The PDK used here is ASAP7 with modified .lib files: the timing, capacitance and power values were changed, while the .lef, .gds and wire RC files are unchanged. All results below are for the modified .lib, and differ from what the original PDK gives.

### config.mk
export PLATFORM = asap7
export DESIGN_NAME = dp1_exerciser
export DESIGN_NICKNAME = d
export VERILOG_FILES = /design/src/rtl/dp1_pkg.sv /design/src/rtl/dp1_golden.sv /design/src/rtl/dp1_exerciser.sv
export SDC_FILE = /design/constraint.sdc
export NUM_CORES = 1
export LEC_CHECK = 0
export BC_NLDM_LIB_FILES = /design/modified/asap7sc7p5t_AO_RVT_FF_nldm_211120.lib /design/modified/asap7sc7p5t_INVBUF_RVT_FF_nldm_220122.lib /design/modified/asap7sc7p5t_OA_RVT_FF_nldm_211120.lib /design/modified/asap7sc7p5t_SIMPLE_RVT_FF_nldm_211120.lib /design/modified/asap7sc7p5t_SEQ_RVT_FF_nldm_220123.lib
export BUFFER_PORTS_ARGS = -buffer_cell BUFx2_ASAP7_75t_R
export CORE_MARGIN = 2.5
export CORE_UTILIZATION = 35
export CORNER = BC
export DETAILED_ROUTE_END_ITERATION = 8
export MAX_ROUTING_LAYER = M5
export PLACE_DENSITY = 0.65
export SLEW_MARGIN = 20
export SYNTH_ARGS = -nofsm -noshare
export SYNTH_HDL_FRONTEND = slang
export SYNTH_SLANG_ARGS = --single-unit
### constraint.sdc
# times in ps, capacitances in fF
create_clock -name clk -period 670 [get_ports clk]
set_input_delay 33.5 -clock clk [delete_from_list [all_inputs] [get_ports clk]]
set_output_delay 33.5 -clock clk [all_outputs]
set_load 1 [all_outputs]
### src/rtl/dp1_pkg.sv
// Shared types and constants for the DP1 exerciser: FSM states, vector sizing
// and the golden DP1 truth table (index abc -> expected {x,y,z}).
// No ports; imported by dp1_golden and dp1_exerciser.
package dp1_pkg;

    localparam int NUM_VEC = 8;
    localparam int VEC_W   = 3;

    typedef enum logic [1:0] {
        IDLE   = 2'd0,
        DRIVE  = 2'd1,
        SAMPLE = 2'd2,
        DONE   = 2'd3
    } state_t;

    // Element 0 is the leftmost entry, so GOLDEN_XYZ[abc] reads naturally.
    localparam logic [0:NUM_VEC-1][VEC_W-1:0] GOLDEN_XYZ = {
        3'b010, 3'b101, 3'b010, 3'b100,
        3'b011, 3'b001, 3'b000, 3'b001
    };

    function automatic logic [VEC_W-1:0] golden_xyz(input logic [VEC_W-1:0] abc);
        return GOLDEN_XYZ[abc];
    endfunction

endpackage

### src/rtl/dp1_golden.sv
// Golden DP1 reference: combinational abc -> expected xyz lookup, zero latency.
// Ports: abc_i {a,b,c} vector index in; xyz_o expected {x,y,z} out.
// No state, no backpressure; reusable wherever a DP1 reference is needed.
module dp1_golden
    import dp1_pkg::*;
(
    input  logic [VEC_W-1:0] abc_i,
    output logic [VEC_W-1:0] xyz_o
);

    assign xyz_o = golden_xyz(abc_i);

endmodule

### src/rtl/dp1_exerciser.sv
// DP1 self-test engine: steps abc 0..7, holds each SETTLE_CYCLES+1 cycles, checks
// xyz against the golden table; a run takes 8*(SETTLE_CYCLES+1) busy cycles plus one
// DONE cycle. start is honoured only in IDLE (ignored while busy or in DONE).
// Ports: clk, rst_n (sync, active-low), start, xyz_in -> abc_out, busy, done, pass,
// err_count, fail_valid, first_fail. Optional capture of sampled xyz per vector is
// enabled by defining EXERCISER_CAPTURE_EN (adds cap_idx in, cap_data out).
module dp1_exerciser
    import dp1_pkg::*;
#(
    parameter int unsigned SETTLE_CYCLES = 2   // legal range 1..15
) (
    input  logic             clk,
    input  logic             rst_n,
    input  logic             start,
    input  logic [VEC_W-1:0] xyz_in,
    output logic [VEC_W-1:0] abc_out,
    output logic             busy,
    output logic             done,
    output logic             pass,
    output logic [3:0]       err_count,
    output logic             fail_valid,
    output logic [VEC_W-1:0] first_fail
`ifdef EXERCISER_CAPTURE_EN
    ,
    input  logic [VEC_W-1:0] cap_idx,
    output logic [VEC_W-1:0] cap_data
`endif
);

    localparam logic [3:0]       CNT_LAST = 4'(SETTLE_CYCLES - 1);
    localparam logic [VEC_W-1:0] IDX_LAST = VEC_W'(NUM_VEC - 1);

    state_t           state_q, state_d;
    logic [VEC_W-1:0] idx_q, idx_d;
    logic [3:0]       cnt_q, cnt_d;
    logic [VEC_W-1:0] abc_q, abc_d;
    logic             busy_q, busy_d;
    logic             done_q, done_d;
    logic             pass_q, pass_d;
    logic [3:0]       err_q, err_d;
    logic             fv_q, fv_d;
    logic [VEC_W-1:0] ff_q, ff_d;

    logic [VEC_W-1:0] exp_xyz;
    logic             mismatch;

    dp1_golden u_golden (
        .abc_i (idx_q),
        .xyz_o (exp_xyz)
    );

    assign mismatch = (xyz_in != exp_xyz);

    always_ff @(posedge clk) begin
        if (!rst_n) begin
            state_q <= IDLE;
            idx_q   <= '0;
            cnt_q   <= '0;
            abc_q   <= '0;
            busy_q  <= 1'b0;
            done_q  <= 1'b0;
            pass_q  <= 1'b0;
            err_q   <= '0;
            fv_q    <= 1'b0;
            ff_q    <= '0;
        end else begin
            state_q <= state_d;
            idx_q   <= idx_d;
            cnt_q   <= cnt_d;
            abc_q   <= abc_d;
            busy_q  <= busy_d;
            done_q  <= done_d;
            pass_q  <= pass_d;
            err_q   <= err_d;
            fv_q    <= fv_d;
            ff_q    <= ff_d;
        end
    end

    always_comb begin
        state_d = state_q;
        idx_d   = idx_q;
        cnt_d   = cnt_q;
        pass_d  = pass_q;
        err_d   = err_q;
        fv_d    = fv_q;
        ff_d    = ff_q;

        case (state_q)
            IDLE: begin
                if (start) begin
                    state_d = DRIVE;
                    idx_d   = '0;
                    cnt_d   = '0;
                    err_d   = '0;
                    fv_d    = 1'b0;
                    ff_d    = '0;
                    pass_d  = 1'b0;
                end
            end
            DRIVE: begin
                cnt_d = cnt_q + 4'd1;
                if (cnt_q == CNT_LAST) begin
                    state_d = SAMPLE;
                end
            end
            SAMPLE: begin
                if (mismatch) begin
                    err_d = err_q + 4'd1;
                    if (!fv_q) begin
                        ff_d = idx_q;
                        fv_d = 1'b1;
                    end
                end
                if (idx_q == IDX_LAST) begin
                    // pass is taken from err_d so the final compare is included
                    // and the result is visible alongside the done pulse.
                    state_d = DONE;
                    pass_d  = (err_d == 4'd0);
                end else begin
                    state_d = DRIVE;
                    idx_d   = idx_q + VEC_W'(1);
                    cnt_d   = '0;
                end
            end
            DONE: begin
                state_d = IDLE;
            end
            default: begin
                state_d = IDLE;
            end
        endcase

        // Outputs are registered, so they are decoded from the next state.
        busy_d = (state_d == DRIVE) || (state_d == SAMPLE);
        abc_d  = busy_d ? idx_d : '0;
        done_d = (state_d == DONE);
    end

    assign abc_out    = abc_q;
    assign busy       = busy_q;
    assign done       = done_q;
    assign pass       = pass_q;
    assign err_count  = err_q;
    assign fail_valid = fv_q;
    assign first_fail = ff_q;

`ifdef EXERCISER_CAPTURE_EN
    logic [VEC_W-1:0] cap_q [NUM_VEC];

    // Cleared by reset only; a new run overwrites entries as it samples them.
    always_ff @(posedge clk) begin
        if (!rst_n) begin
            for (int i = 0; i < NUM_VEC; i++) begin
                cap_q[i] <= '0;
            end
        end else if (state_q == SAMPLE) begin
            cap_q[idx_q] <= xyz_in;
        end
    end

    assign cap_data = cap_q[cap_idx];
`endif

endmodule

### asap7_excerpts/config.mk
# Some lines of asap7/config.mk
# The design's config.mk overrides what is set with ?=.
export DONT_USE_CELLS          = *x1p*_ASAP7* *xp*_ASAP7*
export DONT_USE_CELLS          += SDF* ICG*
export IO_PLACER_H             ?= M4
export IO_PLACER_V             ?= M5
export PLACE_DENSITY ?= 0.60
export MIN_ROUTING_LAYER       ?= M2
export MIN_CLK_ROUTING_LAYER   ?= M4
export MAX_ROUTING_LAYER       ?= M7
### asap7_excerpts/tech.lef
# Some lines of asap7/lef/asap7_tech_1x_201209.lef
LAYER M2
  TYPE ROUTING ;
  DIRECTION HORIZONTAL ;
  WIDTH 0.018 ;
  PITCH 0.045 0.036 ;
END M2
LAYER M3
  TYPE ROUTING ;
  DIRECTION VERTICAL ;
  PITCH 0.036 ;
  WIDTH 0.018 ;
END M3
LAYER M4
  TYPE ROUTING ;
  DIRECTION HORIZONTAL ;
  PITCH 0.048 ;
  WIDTH 0.024 ;
END M4
LAYER M5
  TYPE ROUTING ;
  DIRECTION VERTICAL ;
  PITCH 0.048 ;
  WIDTH 0.024 ;
END M5
LAYER M6
  TYPE ROUTING ;
  DIRECTION HORIZONTAL ;
  PITCH 0.064 ;
  WIDTH 0.032 ;
END M6
LAYER M7
  TYPE ROUTING ;
  DIRECTION VERTICAL ;
  PITCH 0.064 ;
  WIDTH 0.032 ;
  TYPE ROUTING ;
  DIRECTION VERTICAL ;
END M7
# Some lines of asap7/lef/asap7sc7p5t_28_R_1x_220121a.lef
SITE asap7sc7p5t
  CLASS CORE ;
  SIZE 0.054 BY 0.270 ;
END asap7sc7p5t
### asap7_excerpts/setRC.tcl
# Some lines of asap7/setRC.tcl
# Resistance in kohm and capacitance in fF, per um of wire. Final timing uses extracted values instead.
set_layer_rc -layer M2 -resistance 4.62311E-02 -capacitance 1.84542E-01
set_layer_rc -layer M3 -resistance 3.63251E-02 -capacitance 1.53955E-01
set_layer_rc -layer M4 -resistance 2.03083E-02 -capacitance 1.89434E-01
set_layer_rc -layer M5 -resistance 1.93005E-02 -capacitance 1.71593E-01
set_layer_rc -layer M6 -resistance 1.18619E-02 -capacitance 1.76146E-01
set_layer_rc -layer M7 -resistance 1.25311E-02 -capacitance 1.47030E-01
set_wire_rc -signal -resistance 3.23151E-02 -capacitance 1.73323E-01
set_wire_rc -clock -resistance 5.13971E-02 -capacitance 1.44549E-01
### asap7_excerpts/modified/cells.lib
/* Modified .lib (not the original ASAP7 values) */
/* An excerpt, not the whole library; the values are the modified ones that the flow read. It holds,
   for a selection of cell families, the type with the most instances after synthesis (run 1). Some
   cells of the worst setup path after layout (run 1) are included. Some of that path's arcs have
   their delay table, with only the index points near the path's slews and loads. Of an arc's
   conditions, only those that set its delay on the path are kept. The other tables are samples, cut
   to their first index points. All files have the units and conditions of the first. Everything
   else is left out. */
/* /design/modified/asap7sc7p5t_AO_RVT_FF_nldm_211120.lib (modified) */
library (asap7sc7p5t_AO_RVT_FF_nldm_211120) {
  delay_model : table_lookup;
  capacitive_load_unit (1,ff);
  leakage_power_unit : "1pW";
  time_unit : "1ps";
  voltage_unit : "1V";
  input_threshold_pct_fall : 50;
  input_threshold_pct_rise : 50;
  nom_voltage : 0.77;
  output_threshold_pct_fall : 50;
  output_threshold_pct_rise : 50;
  slew_lower_threshold_pct_fall : 10;
  slew_lower_threshold_pct_rise : 10;
  slew_upper_threshold_pct_fall : 90;
  slew_upper_threshold_pct_rise : 90;
  lu_table_template (delay_template_7x7_x1) {
    variable_1 : input_net_transition;
    variable_2 : total_output_net_capacitance;
  }
  cell (AO21x1_ASAP7_75t_R) {
    area : 0.08748;
    leakage_power () {
      value : 45.9285;
    }
    pin (Y) {
      direction : output;
      function : "(A1 * A2) + (B)";
      max_capacitance : 46.08;
    }
    pin (A1) {
      direction : input;
      capacitance : 0.694409;
    }
    pin (A2) {
      direction : input;
      capacitance : 0.710274;
    }
    pin (B) {
      direction : input;
      capacitance : 0.710599;
    }
  }
  cell (AO32x1_ASAP7_75t_R) {
    area : 0.11664;
    pin (Y) {
      direction : output;
      function : "(A1 * A2 * A3) + (B1 * B2)";
      max_capacitance : 46.08;
      timing () {
        related_pin : "B2";
        timing_sense : positive_unate;
        timing_type : combinational;
        when : "(A1 * A2 * !A3 * B1)";
        cell_rise (delay_template_7x7_x1) {
          index_1 ("5, 10, 20");
          index_2 ("2.88, 5.76, 11.52");
          values ( \
            "29.6182, 39.647, 58.5153", \
            "30.7501, 40.7838, 59.6589", \
            "32.9341, 42.9982, 61.8859" \
          );
        }
      }
    }
    pin (A1) {
      direction : input;
      capacitance : 0.622645;
    }
    pin (A2) {
      direction : input;
      capacitance : 0.526105;
    }
    pin (A3) {
      direction : input;
      capacitance : 0.579542;
    }
    pin (B1) {
      direction : input;
      capacitance : 0.544218;
    }
    pin (B2) {
      direction : input;
      capacitance : 0.49626;
    }
  }
}
/* /design/modified/asap7sc7p5t_INVBUF_RVT_FF_nldm_220122.lib (modified) */
library (asap7sc7p5t_INVBUF_RVT_FF_nldm_211120) {
  lu_table_template (delay_template_7x7_x1) {
    variable_1 : input_net_transition;
    variable_2 : total_output_net_capacitance;
  }
  power_lut_template (power_template_7x7_x1) {
    variable_1 : input_transition_time;
    variable_2 : total_output_net_capacitance;
  }
  cell (BUFx2_ASAP7_75t_R) {
    area : 0.0729;
    leakage_power () {
      value : 48.708;
    }
    pin (Y) {
      direction : output;
      function : "A";
      max_capacitance : 92.16;
      timing () {
        related_pin : "A";
        timing_sense : positive_unate;
        timing_type : combinational;
        cell_rise (delay_template_7x7_x1) {
          index_1 ("5, 10, 20");
          index_2 ("1.44, 2.88, 5.76");
          values ( \
            "18.9928, 22.4158, 28.4854", \
            "21.275, 24.6892, 30.7625", \
            "25.3194, 28.7123, 34.7702" \
          );
        }
      }
    }
    pin (A) {
      direction : input;
      capacitance : 0.755925;
    }
  }
  cell (INVx1_ASAP7_75t_R) {
    area : 0.04374;
    leakage_power () {
      value : 26.7453;
    }
    pin (Y) {
      direction : output;
      function : "!A";
      max_capacitance : 46.08;
      timing () {
        related_pin : "A";
        timing_sense : negative_unate;
        timing_type : combinational;
        cell_rise (delay_template_7x7_x1) {
          index_1 ("5, 10, 20");
          index_2 ("0.72, 1.44, 2.88");
          values ( \
            "5.92027, 8.17137, 12.5794", \
            "7.60503, 10.0883, 14.4764", \
            "9.98929, 13.2878, 18.4854" \
          );
        }
      }
      internal_power () {
        related_pin : "A";
        rise_power (power_template_7x7_x1) {
          index_1 ("5, 10, 20");
          index_2 ("0.72, 1.44");
          values ( \
            "0.223243, 0.22992", \
            "0.214945, 0.218963", \
            "0.217843, 0.219413" \
          );
        }
      }
    }
    pin (A) {
      direction : input;
      capacitance : 0.74525;
    }
  }
}
/* /design/modified/asap7sc7p5t_OA_RVT_FF_nldm_211120.lib (modified) */
library (asap7sc7p5t_OA_RVT_FF_nldm_211120) {
  lu_table_template (delay_template_7x7_x1) {
    variable_1 : input_net_transition;
    variable_2 : total_output_net_capacitance;
  }
  power_lut_template (power_template_7x7_x1) {
    variable_1 : input_transition_time;
    variable_2 : total_output_net_capacitance;
  }
  cell (OA21x2_ASAP7_75t_R) {
    area : 0.10206;
    leakage_power () {
      value : 54.4608;
    }
    pin (Y) {
      direction : output;
      function : "(A1 * B) + (A2 * B)";
      max_capacitance : 92.16;
      internal_power () {
        related_pin : "B";
        when : "(!A1 * A2)";
        rise_power (power_template_7x7_x1) {
          index_1 ("5, 10, 20");
          index_2 ("1.44, 2.88, 5.76");
          values ( \
            "0.245421, 0.256779, 0.269435", \
            "0.238752, 0.249356, 0.262685", \
            "0.233376, 0.240964, 0.245639" \
          );
        }
      }
    }
    pin (A1) {
      direction : input;
      capacitance : 0.723478;
    }
    pin (A2) {
      direction : input;
      capacitance : 0.758733;
    }
    pin (B) {
      direction : input;
      capacitance : 0.744496;
    }
  }
  cell (OA31x2_ASAP7_75t_R) {
    area : 0.2187;
    pin (Y) {
      direction : output;
      function : "(A1 * B1) + (A2 * B1) + (A3 * B1)";
      max_capacitance : 92.16;
      timing () {
        related_pin : "A1";
        timing_sense : positive_unate;
        timing_type : combinational;
        cell_rise (delay_template_7x7_x1) {
          index_1 ("20, 40, 80");
          index_2 ("1.44, 2.88");
          values ( \
            "28.6283, 31.7779", \
            "34.8709, 37.9459", \
            "43.1765, 46.422" \
          );
        }
      }
    }
    pin (A1) {
      direction : input;
      capacitance : 1.14293;
    }
    pin (A2) {
      direction : input;
      capacitance : 1.14796;
    }
    pin (A3) {
      direction : input;
      capacitance : 1.35567;
    }
    pin (B1) {
      direction : input;
      capacitance : 0.650712;
    }
  }
}
/* /design/modified/asap7sc7p5t_SIMPLE_RVT_FF_nldm_211120.lib (modified) */
library (asap7sc7p5t_SIMPLE_RVT_FF_nldm_250407) {
  lu_table_template (delay_template_7x7) {
    variable_1 : input_net_transition;
    variable_2 : total_output_net_capacitance;
  }
  cell (AND2x2_ASAP7_75t_R) {
    area : 0.08748;
    cell_leakage_power : 82.2506;
    leakage_power () {
      value : 82.2506;
    }
    pin (Y) {
      direction : output;
      function : "(A * B)";
      max_capacitance : 92.16;
    }
    pin (A) {
      direction : input;
      capacitance : 0.639046;
    }
    pin (B) {
      direction : input;
      capacitance : 0.652022;
    }
  }
  cell (AND5x1_ASAP7_75t_R) {
    area : 0.11664;
    pin (Y) {
      direction : output;
      function : "(A * B * C * D * E)";
      max_capacitance : 368.64;
      timing () {
        related_pin : "D";
        timing_sense : positive_unate;
        timing_type : combinational;
        cell_rise (delay_template_7x7) {
          index_1 ("40, 80, 160");
          index_2 ("5.76, 11.52");
          values ( \
            "66.9189, 89.5918", \
            "71.2701, 94.1808", \
            "77.4961, 100.627" \
          );
        }
      }
    }
    pin (A) {
      direction : input;
      capacitance : 0.639333;
    }
    pin (B) {
      direction : input;
      capacitance : 0.588774;
    }
    pin (C) {
      direction : input;
      capacitance : 0.587177;
    }
    pin (D) {
      direction : input;
      capacitance : 0.586814;
    }
    pin (E) {
      direction : input;
      capacitance : 0.633258;
    }
  }
  cell (NAND2x1_ASAP7_75t_R) {
    area : 0.08748;
    cell_leakage_power : 54.7671;
    leakage_power () {
      value : 54.7671;
    }
    pin (Y) {
      direction : output;
      function : "(!A) + (!B)";
      max_capacitance : 46.08;
      timing () {
        related_pin : "A";
        timing_sense : negative_unate;
        timing_type : combinational;
        cell_rise (delay_template_7x7) {
          index_1 ("5, 10");
          index_2 ("0.72, 1.44");
          values ( \
            "7.36719, 9.26934", \
            "8.92428, 10.8378" \
          );
        }
      }
    }
    pin (A) {
      direction : input;
      capacitance : 1.10056;
    }
    pin (B) {
      direction : input;
      capacitance : 1.10216;
    }
  }
  cell (NOR2x1_ASAP7_75t_R) {
    area : 0.08748;
    cell_leakage_power : 31.1936;
    leakage_power () {
      value : 31.1936;
    }
    pin (Y) {
      direction : output;
      function : "(!A * !B)";
      max_capacitance : 46.08;
    }
    pin (A) {
      direction : input;
      capacitance : 1.25286;
    }
    pin (B) {
      direction : input;
      capacitance : 1.26982;
    }
  }
  cell (NOR2x2_ASAP7_75t_R) {
    area : 0.1458;
    pin (Y) {
      direction : output;
      function : "(!A * !B)";
      max_capacitance : 92.16;
      timing () {
        related_pin : "B";
        timing_sense : negative_unate;
        timing_type : combinational;
        cell_fall (delay_template_7x7) {
          index_1 ("80, 160");
          index_2 ("1.44, 2.88, 5.76");
          values ( \
            "23.0591, 30.2567, 41.897", \
            "29.7, 39.1744, 54.3232" \
          );
        }
      }
    }
    pin (A) {
      direction : input;
      capacitance : 2.42456;
    }
    pin (B) {
      direction : input;
      capacitance : 2.56057;
    }
  }
  cell (OR3x1_ASAP7_75t_R) {
    area : 0.08748;
    cell_leakage_power : 40.0437;
    leakage_power () {
      value : 40.0437;
    }
    pin (Y) {
      direction : output;
      function : "(A) + (B) + (C)";
      max_capacitance : 46.08;
      timing () {
        related_pin : "A";
        timing_sense : positive_unate;
        timing_type : combinational;
        cell_rise (delay_template_7x7) {
          index_1 ("5, 10, 20");
          index_2 ("0.72, 1.44");
          values ( \
            "9.58611, 11.5835", \
            "10.9365, 12.9364", \
            "12.7811, 14.8097" \
          );
        }
      }
    }
    pin (A) {
      direction : input;
      capacitance : 0.666769;
    }
    pin (B) {
      direction : input;
      capacitance : 0.625451;
    }
    pin (C) {
      direction : input;
      capacitance : 0.659193;
    }
  }
}
/* /design/modified/asap7sc7p5t_SEQ_RVT_FF_nldm_220123.lib (modified) */
library (asap7sc7p5t_SEQ_RVT_FF_nldm_220123) {
  lu_table_template (delay_template_7x7) {
    variable_1 : input_net_transition;
    variable_2 : total_output_net_capacitance;
  }
  power_lut_template (passive_power_template_7x1) {
    variable_1 : input_transition_time;
  }
  cell (DFFHQNx1_ASAP7_75t_R) {
    area : 0.2916;
    leakage_power () {
      value : 102.475;
    }
    pin (QN) {
      direction : output;
      function : "IQN";
      max_capacitance : 46.08;
      timing () {
        related_pin : "CLK";
        timing_sense : non_unate;
        timing_type : rising_edge;
        cell_rise (delay_template_7x7) {
          index_1 ("40, 80, 160");
          index_2 ("2.88, 5.76, 11.52");
          values ( \
            "70.533, 83.2968, 105.636", \
            "77.2877, 90.0535, 112.379", \
            "86.0531, 98.8322, 121.178" \
          );
        }
      }
    }
    pin (CLK) {
      direction : input;
      capacitance : 0.600311;
      internal_power () {
        when : "(!D * !QN)";
        fall_power (passive_power_template_7x1) {
          index_1 ("5, 10, 20");
          values ( \
            "0.846728, 0.839893, 0.83381" \
          );
        }
      }
    }
    pin (D) {
      direction : input;
      capacitance : 0.714552;
    }
    ff (IQN,IQNN) {
      clocked_on : "CLK";
      next_state : "!D";
    }
  }
}
# results with the modified .lib
## Cells and area after synthesis (run 1), for the excerpt's cell types

Cells by type:

| cell type | number | area (µm²) |
|---|---|---|
| INVx1 | 24 | 1.050 |
| DFFHQNx1 | 23 | 6.707 |
| OA21x2 | 14 | 1.429 |
| AND2x2 | 12 | 1.050 |
| NOR2x1 | 10 | 0.875 |
| AO21x1 | 8 | 0.700 |
| OR3x1 | 6 | 0.525 |
| OA31x2 | 5 | 1.094 |
| NAND2x1 | 5 | 0.437 |
| AND5x1 | 4 | 0.467 |
| BUFx2 | 3 | 0.219 |
| NOR2x2 | 2 | 0.292 |
| AO32x1 | 2 | 0.233 |
| other types (16) | 37 | 4.010 |
| total | 155 | 19.085 |

## Worst setup path after layout (run 1), arc by arc

Loads are pin plus wire capacitance. Wire resistance can move a delay away from a plain table lookup.

| start of the path | value |
|---|---|
| path type | register to register |
| launch clock arrival | 59.1 ps |

Arcs:

| cell type | timing arc | edges | input wire delay (ps) | input transition (ps) | fanout | output load (fF) | arc delay (ps) | output arrival (ps) |
|---|---|---|---|---|---|---|---|---|
| DFFHQNx1 | CLK->QN | rise->rise | 0.0 | 50.0 | 7 | 8.52 | 95.0 | 154.1 |
| NOR2x2 | B->Y | rise->fall | 1.4 | 83.6 | 2 | 1.58 | 24.0 | 179.5 |
| AND4x2 | D->Y | fall->fall | 0.1 | 30.0 | 1 | 2.75 | 32.8 | 212.4 |
| NOR2x2 | B->Y | fall->rise | 0.3 | 17.0 | 2 | 2.04 | 15.7 | 228.4 |
| AO32x1 | B2->Y | rise->rise | 0.2 | 19.8 | 9 | 7.32 | 47.4 | 276.0 |
| AND5x1 | D->Y | rise->rise | 1.6 | 61.1 | 1 | 1.19 | 51.1 | 328.7 |
| OA31x2 | A1->Y | rise->rise | 0.1 | 21.9 | 1 | 0.87 | 28.0 | 356.7 |

| end of the path | value |
|---|---|
| arrival | 356.8 ps |
| data required time | 715.4 ps |
| slack | 358.6 ps |

# results with the modified .lib
==> results of run 1 <==
-- through the flow --
step                hold WS, ps  area [um^2]
global placement           66.4         21.3
global route               15.6         21.8
finish                     16.9         21.8
floorplan                  39.6         19.1
detailed placement         67.7         21.3
CTS                        15.0         21.8
-- metal layers --
layer	wire, um	vias to the layer above	track usage
M2	144	706	0.0640
M3	164	74	0.0544
M6	0	0	-
M7	0	-	-
M5	9	0	0.00535
M1	-	568	-
M4	54	8	0.0246
-- cells by family after synthesis --
family	after synthesis
AOI/OAI and AO/OA	38
buffers and inverters	32
DFF	23
and+or+nand+nor	62
-- worst paths after layout --
check / from / to / slack, ps / depth (start not counted)
setup / recovery: idx_q[1] / err_count[3] / 359 / 6
hold / removal: start / fail_valid / 17 / 4
setup reg to reg: idx_q[1] / err_count[3] / 359 / 6
hold reg to reg: cnt_q[3] / cnt_q[3] / 75 / 2
-- flip-flops by register name, summed over array words and instances, names as in the netlist --
signal	cells
fail_valid	1
cnt_q	4
pass	1
done	1
abc_out	3
err_count	4
busy	1
idx_q	3
first_fail	3
state_q	2
-- critical path, delay by kind of cell, from the launching register on --
family / cells / cell delay [ps]
AND/OR/NAND/NOR: 4 / 124
AO/OA/AOI/OAI: 2 / 75
flip-flops: 1 / 95
-- cell usage after synthesis, types with 3 or more instances --
| cell type | n |
|---|---|
| AOI21x1 | 4 |
| INVx1 | 24 |
| AND5x1 | 4 |
| OA21x2 | 14 |
| AND2x2 | 12 |
| BUFx2 | 3 |
| OR3x1 | 6 |
| DFFHQNx1 | 23 |
| AND3x1 | 10 |
| NAND2x1 | 5 |
| AO21x1 | 8 |
| AND4x2 | 4 |
| OA31x2 | 5 |
| AND4x1 | 3 |
| NOR2x1 | 10 |
-- power groups by stage --
stage                     clock network [mW]  registers, mW  logic, mW
after floorplan                            0         0.0640     0.0139
after global placement                     0         0.0647     0.0144
after detailed placement                   0         0.0647     0.0145
after CTS                             0.0377         0.0628     0.0147
after global routing                  0.0390         0.0631     0.0154
final                                 0.0371         0.0628     0.0147
-- cell type report --
| cell class | instances | area (um^2) |
|---|---|---|
| Inverter | 25 | 1.11 |
| Sequential cell | 23 | 6.71 |
| Multi-Input combinational cell | 100 | 10.6 |
| Timing Repair Buffer | 20 | 1.46 |
| Fill cell | 283 | 29.7 |
| Clock buffer | 4 | 0.452 |
| Tap cell | 52 | 1.52 |
-- what timing repair did --
item	CTS	global route
resized for setup	0	0
hold buffers	1	0
endpoints found under the hold margin	1	0
==> summary.md, run 1 <==
| Metric | Value |
|---|---|
| Comb pwr share | `0.128` |
| Adder and majority gate portion of the synthesized area | `0` |
| Worst relative slew slack | `0.707` |
| DRC | `0` |
| Syn_area_per_cell | `0.123 um^2` |
| Chip Height | `12.4 um` |
| Most used cell, CP | `NOR2x2` |
| Largest net degree at the start of global routing | `22` |
| IO buf count | `19` |
| Synthesis-to-layout area growth | `14.4%` |
| Clk buf depth | `2` |
| Fmax | `3210 MHz` |
| CTS clock-pin slew for the worst setup and hold paths | `50 ps` |
| Final Hold Viols | `0` |
| CTS Buf Count | `3` |
| Dpl ws | `367 ps` |
| Clk pwr share | `0.324` |
| Leakage Power | `8.91 nW` |
| CTS H-tree lvls | `1` |
| Critical path type | `register to register` |
| I/O pin count | `20` |
| Sequential fraction of the synthesis area | `0.351` |
| Post-Synthesis Cell Area | `19.1 um^2` |
| Internal | `0.0860 mW` |
| TritonRoute pass-1 iters | `2` |
| Fraction of the mapped netlist area in compound gates | `0.241` |
| Synth area leader | `DFFHQNx1` |
| DR iter-0 viols | `32` |
| Arrival time worst endpoint | `357 ps` |
| Sequential share of power | `0.548` |
| Final #Nets | `179` |
| Total GRT Usage | `0.0393` |
| Most common cell after layout, fill and taps aside | `INVx1` |
| Starting Density | `0.370` |
| Setup violations, final | `0` |
| Clock Latency Late Sink | `60 ps` |
| Largest stage delay, worst path | `95 ps` |
| Worst-Margin Slew | `93.8 ps` |
| Power density over the cells | `5250 nW/um^2` |
| Final core occ | `0.423` |
| Most frequent cells in the layout | `24 x INVx1, 23 x DFFHQNx1, 23 x BUFx2` |
| Vias | `1356` |
| Status | `finished clean` |
| Fin worst setup slack | `359 ps` |
| Final weighted congestion in routability-driven placement | `0.534` |
| Total power | `0.115 mW` |
| First-pass GRT wire length | `609 um` |
| Mapped Cells | `155` |
| Largest cells by area after synthesis | `DFFHQNx1 35%, OA21x2 7.5%, OA31x2 5.7%` |
| Final setup TNS | `0 ps` |
| Switch Pwr | `0.0286 mW` |
| Via density per instance | `6.05` |
| # diodes | `0` |
| Crit-path slowest cell | `DFFHQNx1` |
| Post-synth top area share | `0.351` |
| CTS tree | `done` |
| Vias in the first global route | `1309` |
| Clk sinks | `23` |
| Post-Route WL | `372 um` |
| XOR/XNOR share of the synthesized area | `0` |
| Synth Register Bits | `23` |
| Post-synthesis net count | `161` |
| Yosys warns | `1` |
| Num rows | `26` |
| CP endpoint kind | `register` |
| Clock root buffer | `BUFx2` |
| Tcrit/Tclk final | `0.465` |
| Antenna viol nets, final | `0` |
| Max FO, Critical Path | `9` |
| Grt total ovfl | `0` |
| Placed cell count | `219` |
| Core area | `51.6 um^2` |
| Post-synth top flop | `DFFHQNx1` |
| Postcts setup bufs | `0` |
| Maxcap violations | `0` |
| Switching power share of the total | `0.249` |
| Largest family of logic cells by synthesized area | `simple AND/OR/NAND/NOR gates` |
| Final Max Tran Viols | `0` |
| Die area | `153 um^2` |
| Required @ worst endpoint | `715 ps` |
| Worst VDD drop | `1.23 mV` |
| Fraction of registers with async set/reset | `0` |
| Hold Path Class | `input pin to register` |
| RSZ-0062 raised after global routing | `no` |
| Simple-gate share of the synthesized area | `0.313` |
| Die Wd | `12.4 um` |
| CP Launch Type | `register` |
| Share of cells above drive strength 1 | `0.407` |
| WL per Instance | `1.66 um` |
| Clk_skew | `5.83 ps` |
| Non-filler cells in the finished layout | `224` |
| DP Wirelength | `292 um` |
| Synth unique cells | `29` |
| Crit path cell chain | `NOR2x2 > AND4x2 > NOR2x2 > AO32x1 > AND5x1 > OA31x2` |
| Fin crit period | `311 ps` |
Power figures use the tool's default switching activity.
==> inputs of run 2 (changes only) <==
- ABC_AREA: unset -> 1
- clock period: 670 -> 318 ps (I/O delays scaled with it)
# results with the modified .lib
==> summary.md, run 2 <==
| Metric | Value |
|---|---|
| Status | `finished clean` |
| Clk sinks | `23` |
| Mapped Cells | `173` |
| Clk_skew | `4.61 ps` |
| DRC | `0` |
| Worst VDD drop | `1.93 mV` |
| Arrival time worst endpoint | `334 ps` |
| RR Startpoint | `idx_q[0]` |
| Synth area leader | `DFFHQNx1` |
| Maxcap violations | `0` |
| Die Wd | `12.6 um` |
| Chip Height | `12.6 um` |
| I/O pin count | `20` |
| CTS H-tree lvls | `1` |
| Reg2reg setup slack | `28 ps` |
| Yosys warns | `1` |
| Final setup TNS | `0 ps` |
| Hold Path Class | `input pin to register` |
| Post-synthesis net count | `179` |
| Crit. Startpoint | `idx_q[0]` |
| R2R depth | `11` |
| IO buf count | `19` |
| Vias in the first global route | `1223` |
| First-pass GRT wire length | `542 um` |
| RSZ-0062 raised after global routing | `no` |
| Post-synth top flop | `DFFHQNx1` |
| Syn_area_per_cell | `0.117 um^2` |
| PostCTS Resize Cnt | `0` |
| Largest net degree at the start of global routing | `16` |
| Dpl ws | `29.8 ps` |
| Vias | `1287` |
| Post-Route WL | `333 um` |
| Clk buf depth | `2` |
| Placed cell count | `245` |
| Most frequent cell after synthesis | `NAND2x1` |
| Final Instance Area | `23.5 um^2` |
| Total GRT Usage | `0.0335` |
| Sequential fraction of the synthesis area | `0.333` |
| Synth unique cells | `29` |
| Critical Path End | `first_fail[0]` |
| WL per Instance | `1.33 um` |
| CP endpoint kind | `register` |
| Antenna viol nets, final | `0` |
| Max FO, Critical Path | `7` |
| DR iter-0 viols | `38` |
| Core area | `54.7 um^2` |
| # diodes | `0` |
| Fin crit period | `290 ps` |
| Starting Density | `0.369` |
| Critical path type | `register to register` |
| Min-delay src | `rst_n` |
| Hold_buf cts | `1` |
| Postcts setup bufs | `0` |
| Setup violations, final | `0` |
| Clock Latency Late Sink | `58 ps` |
| Synthesis-to-layout area growth | `16.3%` |
| Worst-Margin Slew | `80.1 ps` |
| Synth Register Bits | `23` |
| Final weighted congestion in routability-driven placement | `0.529` |
| Clock root buffer | `BUFx2` |
| Num rows | `27` |
| Power density over the cells | `9700 nW/um^2` |
| Most common cell after layout, fill and taps aside | `NAND2x1` |
| Tightest hold margin | `16.1 ps` |
| Fin worst setup slack | `28.1 ps` |
| Final Max Tran Viols | `0` |
| CP Launch Type | `register` |
| Post-synth top area share | `0.333` |
| Via density per instance | `5.13` |
| Fmax | `3450 MHz` |
| Top post-synthesis cells by count | `41 x NAND2x1, 36 x INVx1, 23 x DFFHQNx1` |
| DP Wirelength | `279 um` |
| Share of cells above drive strength 1 | `0.269` |
| Worst relative slew slack | `0.750` |
| Most frequent cells in the layout | `41 x NAND2x1, 37 x INVx1, 24 x BUFx2` |
| CTS clock-pin slew for the worst setup and hold paths | `46 ps` |
| Worst r2r dst | `first_fail[0]` |
| CTS tree | `done` |
| Final Hold Viols | `0` |
| Fraction of registers with async set/reset | `0` |
| Tcrit/Tclk final | `0.912` |
| TritonRoute pass-1 iters | `3` |
| Placement-stage cell area | `23.1 um^2` |
| Grt total ovfl | `0` |
| Die area | `159 um^2` |
| Final #Nets | `204` |
| Leakage Power | `10.4 nW` |
| CTS Buf Count | `3` |
| Post-Synthesis Cell Area | `20.2 um^2` |
| Non-filler cells in the finished layout | `251` |
| Required @ worst endpoint | `362 ps` |
| Largest cells by area after synthesis | `DFFHQNx1 33%, NAND2x1 18%, INVx1 7.8%` |
run 2: worst min-delay path by stage:
stage,endpoint,slack (ps),cells after the start
after floorplan,done,17,2
after global placement,first_fail[0],64,3
after detailed placement,first_fail[1],64,3
after CTS,err_count[0],0.2,4
after global routing,idx_q[1],16,4
final,idx_q[1],16,4
run 2: layout make-up:
cell class	instances	area [um^2]
well taps	54	1.57
flip-flops and latches	23	6.71
inverters	44	2.17
multi-input cells	105	11.2
clock buffers	3	0.219
repair buffers	21	1.53
fillers	312	31.3
clock inverters	1	0.0437
run 2: cell families after synthesis:
logic type	synth area share
buf+inv	0.111
compound gates	0.152
simple gates	0.380
xor+xnor	0.0239
flops	0.333
run 2: layer usage:
metal | vias up | routed length [um] | part of all wire | global-route usage
M5 | 0 | 7 | 0.021 | 0.00851
M4 | 13 | 15 | 0.045 | 0.00859
M2 | 663 | 150 | 0.45 | 0.0582
M1 | 574 | - | - | -
M6 | 0 | 0 | 0 | -
M7 | - | 0 | 0 | -
M3 | 37 | 159 | 0.48 | 0.0493
run 2: worst max-delay path, stage by stage, from the launching register on:
cell      delay, ps
DFFHQNx1         93
INVx5            20
NAND2x1          19
NAND2x1          10
NAND2x1          10
AOI21x1          27
NAND2x2          28
OR2x6            24
NAND3x2          11
INVx4            11
NAND2x1           8
AOI21x1          11
run 2: where the power goes:
| group | internal [mW] | leakage [nW] | switching (mW) |
|---|---|---|---|
| registers | 0.131 | 2.57 | 0.00307 |
| logic | 0.0149 | 7.70 | 0.0256 |
| clock network | 0.0152 | 0.0864 | 0.0376 |
| total | 0.161 | 10.4 | 0.0662 |
run 2: metrics by stage:
| step | util | power, mW |
|---|---|---|
| 4_1_cts | 0.427 | 0.229 |
| 6_report | 0.429 | 0.228 |
| 3_3_place_gp | 0.421 | 0.179 |
| 2_1_floorplan | - | 0.173 |
| 3_5_place_dp | 0.421 | 0.179 |
| 5_1_grt | 0.429 | 0.234 |
==> inputs of run 3 (changes only) <==
- SYNTH_HIERARCHICAL: unset -> 1
- SYNTH_MINIMUM_KEEP_SIZE: unset -> 0
# results with the modified .lib
==> summary.md, run 3 <==
| Metric | Value |
|---|---|
| CTS tree | `done` |
| Final #Nets | `213` |
| Synthesis-to-layout area growth | `17.8%` |
| First-pass GRT wire length | `557 um` |
| Worst VDD drop | `2.19 mV` |
| # diodes | `0` |
| WL M3 | `155 um` |
| Total GRT Usage | `0.0340` |
| Mapped Cells | `180` |
| Arrival time worst endpoint | `336 ps` |
| CP endpoint kind | `register` |
| Tightest hold margin | `9.70 ps` |
| Vias in the first global route | `1244` |
| Largest cells by area after synthesis | `DFFHQNx1 33%, NAND2x1 20%, INVx1 7.7%` |
| PostCTS Resize Cnt | `0` |
| Postcts setup bufs | `0` |
| Share of cells above drive strength 1 | `0.291` |
| M2 Routed Length | `145 um` |
| Hold Path Class | `input pin to register` |
| Final Hold Viols | `0` |
| Fin crit period | `290 ps` |
| Worst relative slew slack | `0.624` |
| Synth Register Bits | `23` |
| WL per Instance | `1.32 um` |
| Clock Latency Late Sink | `58 ps` |
| Vias | `1315` |
| M4 routed wirelength | `24 um` |
| DRC | `0` |
| Most frequent cells in the layout | `48 x NAND2x1, 36 x INVx1, 24 x BUFx2` |
| Die area | `160 um^2` |
| Non-filler cells in the finished layout | `260` |
| Setup violations, final | `0` |
| Post-Synthesis Cell Area | `20.5 um^2` |
| Top post-synthesis cells by count | `48 x NAND2x1, 36 x INVx1, 23 x DFFHQNx1` |
| Final weighted congestion in routability-driven placement | `0.586` |
| Chip Height | `12.7 um` |
| I/O pin count | `20` |
| Sequential fraction of the synthesis area | `0.327` |
| Final core occ | `0.435` |
| Largest net degree at the start of global routing | `14` |
| Placed cell count | `254` |
| Post-Route WL | `342 um` |
| CTS clock-pin slew for the worst setup and hold paths | `50 ps` |
| Placement-stage cell area | `23.6 um^2` |
| Post-synthesis net count | `186` |
| Synth area leader | `DFFHQNx1` |
| Grt total ovfl | `0` |
| Max FO, Critical Path | `8` |
| CP Launch Type | `register` |
| Fmax | `3450 MHz` |
| Num rows | `27` |
| Hold_buf cts | `2` |
| Post-synth top area share | `0.327` |
| Clk_skew | `4.45 ps` |
| Clk buf depth | `2` |
| Critical path type | `register to register` |
| Maxcap violations | `0` |
| Final Max Tran Viols | `0` |
| Most common cell after layout, fill and taps aside | `NAND2x1` |
| Reg2reg setup slack | `28 ps` |
| Synth unique cells | `27` |
| Worst-Margin Slew | `120 ps` |
| Yosys warns | `33` |
| Antenna viol nets, final | `0` |
| Clk sinks | `23` |
| Required @ worst endpoint | `364 ps` |
| Final setup TNS | `0 ps` |
| CTS Buf Count | `3` |
| Core area | `55.5 um^2` |
| Via density per instance | `5.06` |
| Fraction of registers with async set/reset | `0` |
| Post-synth top flop | `DFFHQNx1` |
| DP Wirelength | `282 um` |
| CTS H-tree lvls | `1` |
| Status | `finished clean` |
| IO buf count | `19` |
| Final Instance Area | `24.2 um^2` |
| Most frequent cell after synthesis | `NAND2x1` |
| Die Wd | `12.7 um` |
| RSZ-0062 raised after global routing | `no` |
| TritonRoute pass-1 iters | `2` |
| Starting Density | `0.370` |
| Leakage Power | `10.7 nW` |
| Power density over the cells | `10800 nW/um^2` |
| DR iter-0 viols | `10` |
| Tcrit/Tclk final | `0.911` |
| Clock root buffer | `BUFx2` |
| Syn_area_per_cell | `0.114 um^2` |
| Layout fillers | `318` |
-- run 3: cell count changes in the layout (fill, tap and decap cells not counted), sizes merged, moves of 2 or more --
cell | before | now
OR3 | 0 | 2
NAND2 | 44 | 53
AND3 | 6 | 2
AOI21 | 7 | 12
NAND3 | 10 | 4
AO221 | 2 | 0
BUF | 24 | 28
-- run 3: per-layer routing --
layer  up-vias  part of all wire  GRT usage
M1         590                 -          -
M2         663              0.42     0.0554
M3          44              0.45     0.0489
M4          18             0.070    0.00904
M5           0             0.050     0.0142
M6           0                 0          -
M7           -                 0          -
-- run 3: kinds of logic after synthesis --
group,Yosys count,synth area share
flip-flops,23,0.327
buffers and inverters,47,0.116
XOR/XNOR,4,0.0313
AO/OA/AOI/OAI,31,0.161
AND/OR/NAND/NOR,75,0.365
-- run 3: where the power goes --
part / internal (mW) / leakage, nW / switching [mW] / total (mW)
Sequential: 0.133 / 2.56 / 0.00384 / 0.136
Clock: 0.0381 / 0.201 / 0.0399 / 0.0780
Combinational: 0.0202 / 7.98 / 0.0262 / 0.0464
Total: 0.191 / 10.7 / 0.0700 / 0.261
-- run 3: final timing paths --
kind	start	to	cells after the start
setup / recovery	idx_q[1]	pass	13
hold / removal	rst_n	busy	4
setup reg to reg	idx_q[1]	pass	13
hold reg to reg	fail_valid	fail_valid	2
-- run 3: through the flow --
step           power [mW]  worst slack, ps
6_report            0.261             28.2
3_5_place_dp        0.187             35.1
3_3_place_gp        0.187             36.2
5_1_grt             0.268             18.9
4_1_cts             0.263             29.2
2_1_floorplan       0.179             19.1
-- run 3: area by class of cell --
| class | count | area [um^2] | share of cell area |
|---|---|---|---|
| sequential | 23 | 6.71 | 0.278 |
| multi-input combinational | 110 | 11.4 | 0.473 |
| tap | 54 | 1.57 | 0.0652 |
| clock buffer | 4 | 0.452 | 0.0187 |
| inverter | 45 | 2.20 | 0.0911 |
| timing repair buffer | 24 | 1.79 | 0.0742 |
-- run 3: critical path, cell delays in order (launching register included) --
cell,delay [ps]
DFFHQNx1,66
INVx1,23
INVx2,16
OAI21x1,14
NAND2x2,10
XNOR2x2,39
NAND3x2,21
INVx1,18
NAND2x1,12
NAND2x1,10
OR2x2,18
OAI21x1,11
NAND2x1,7
INVx1,8
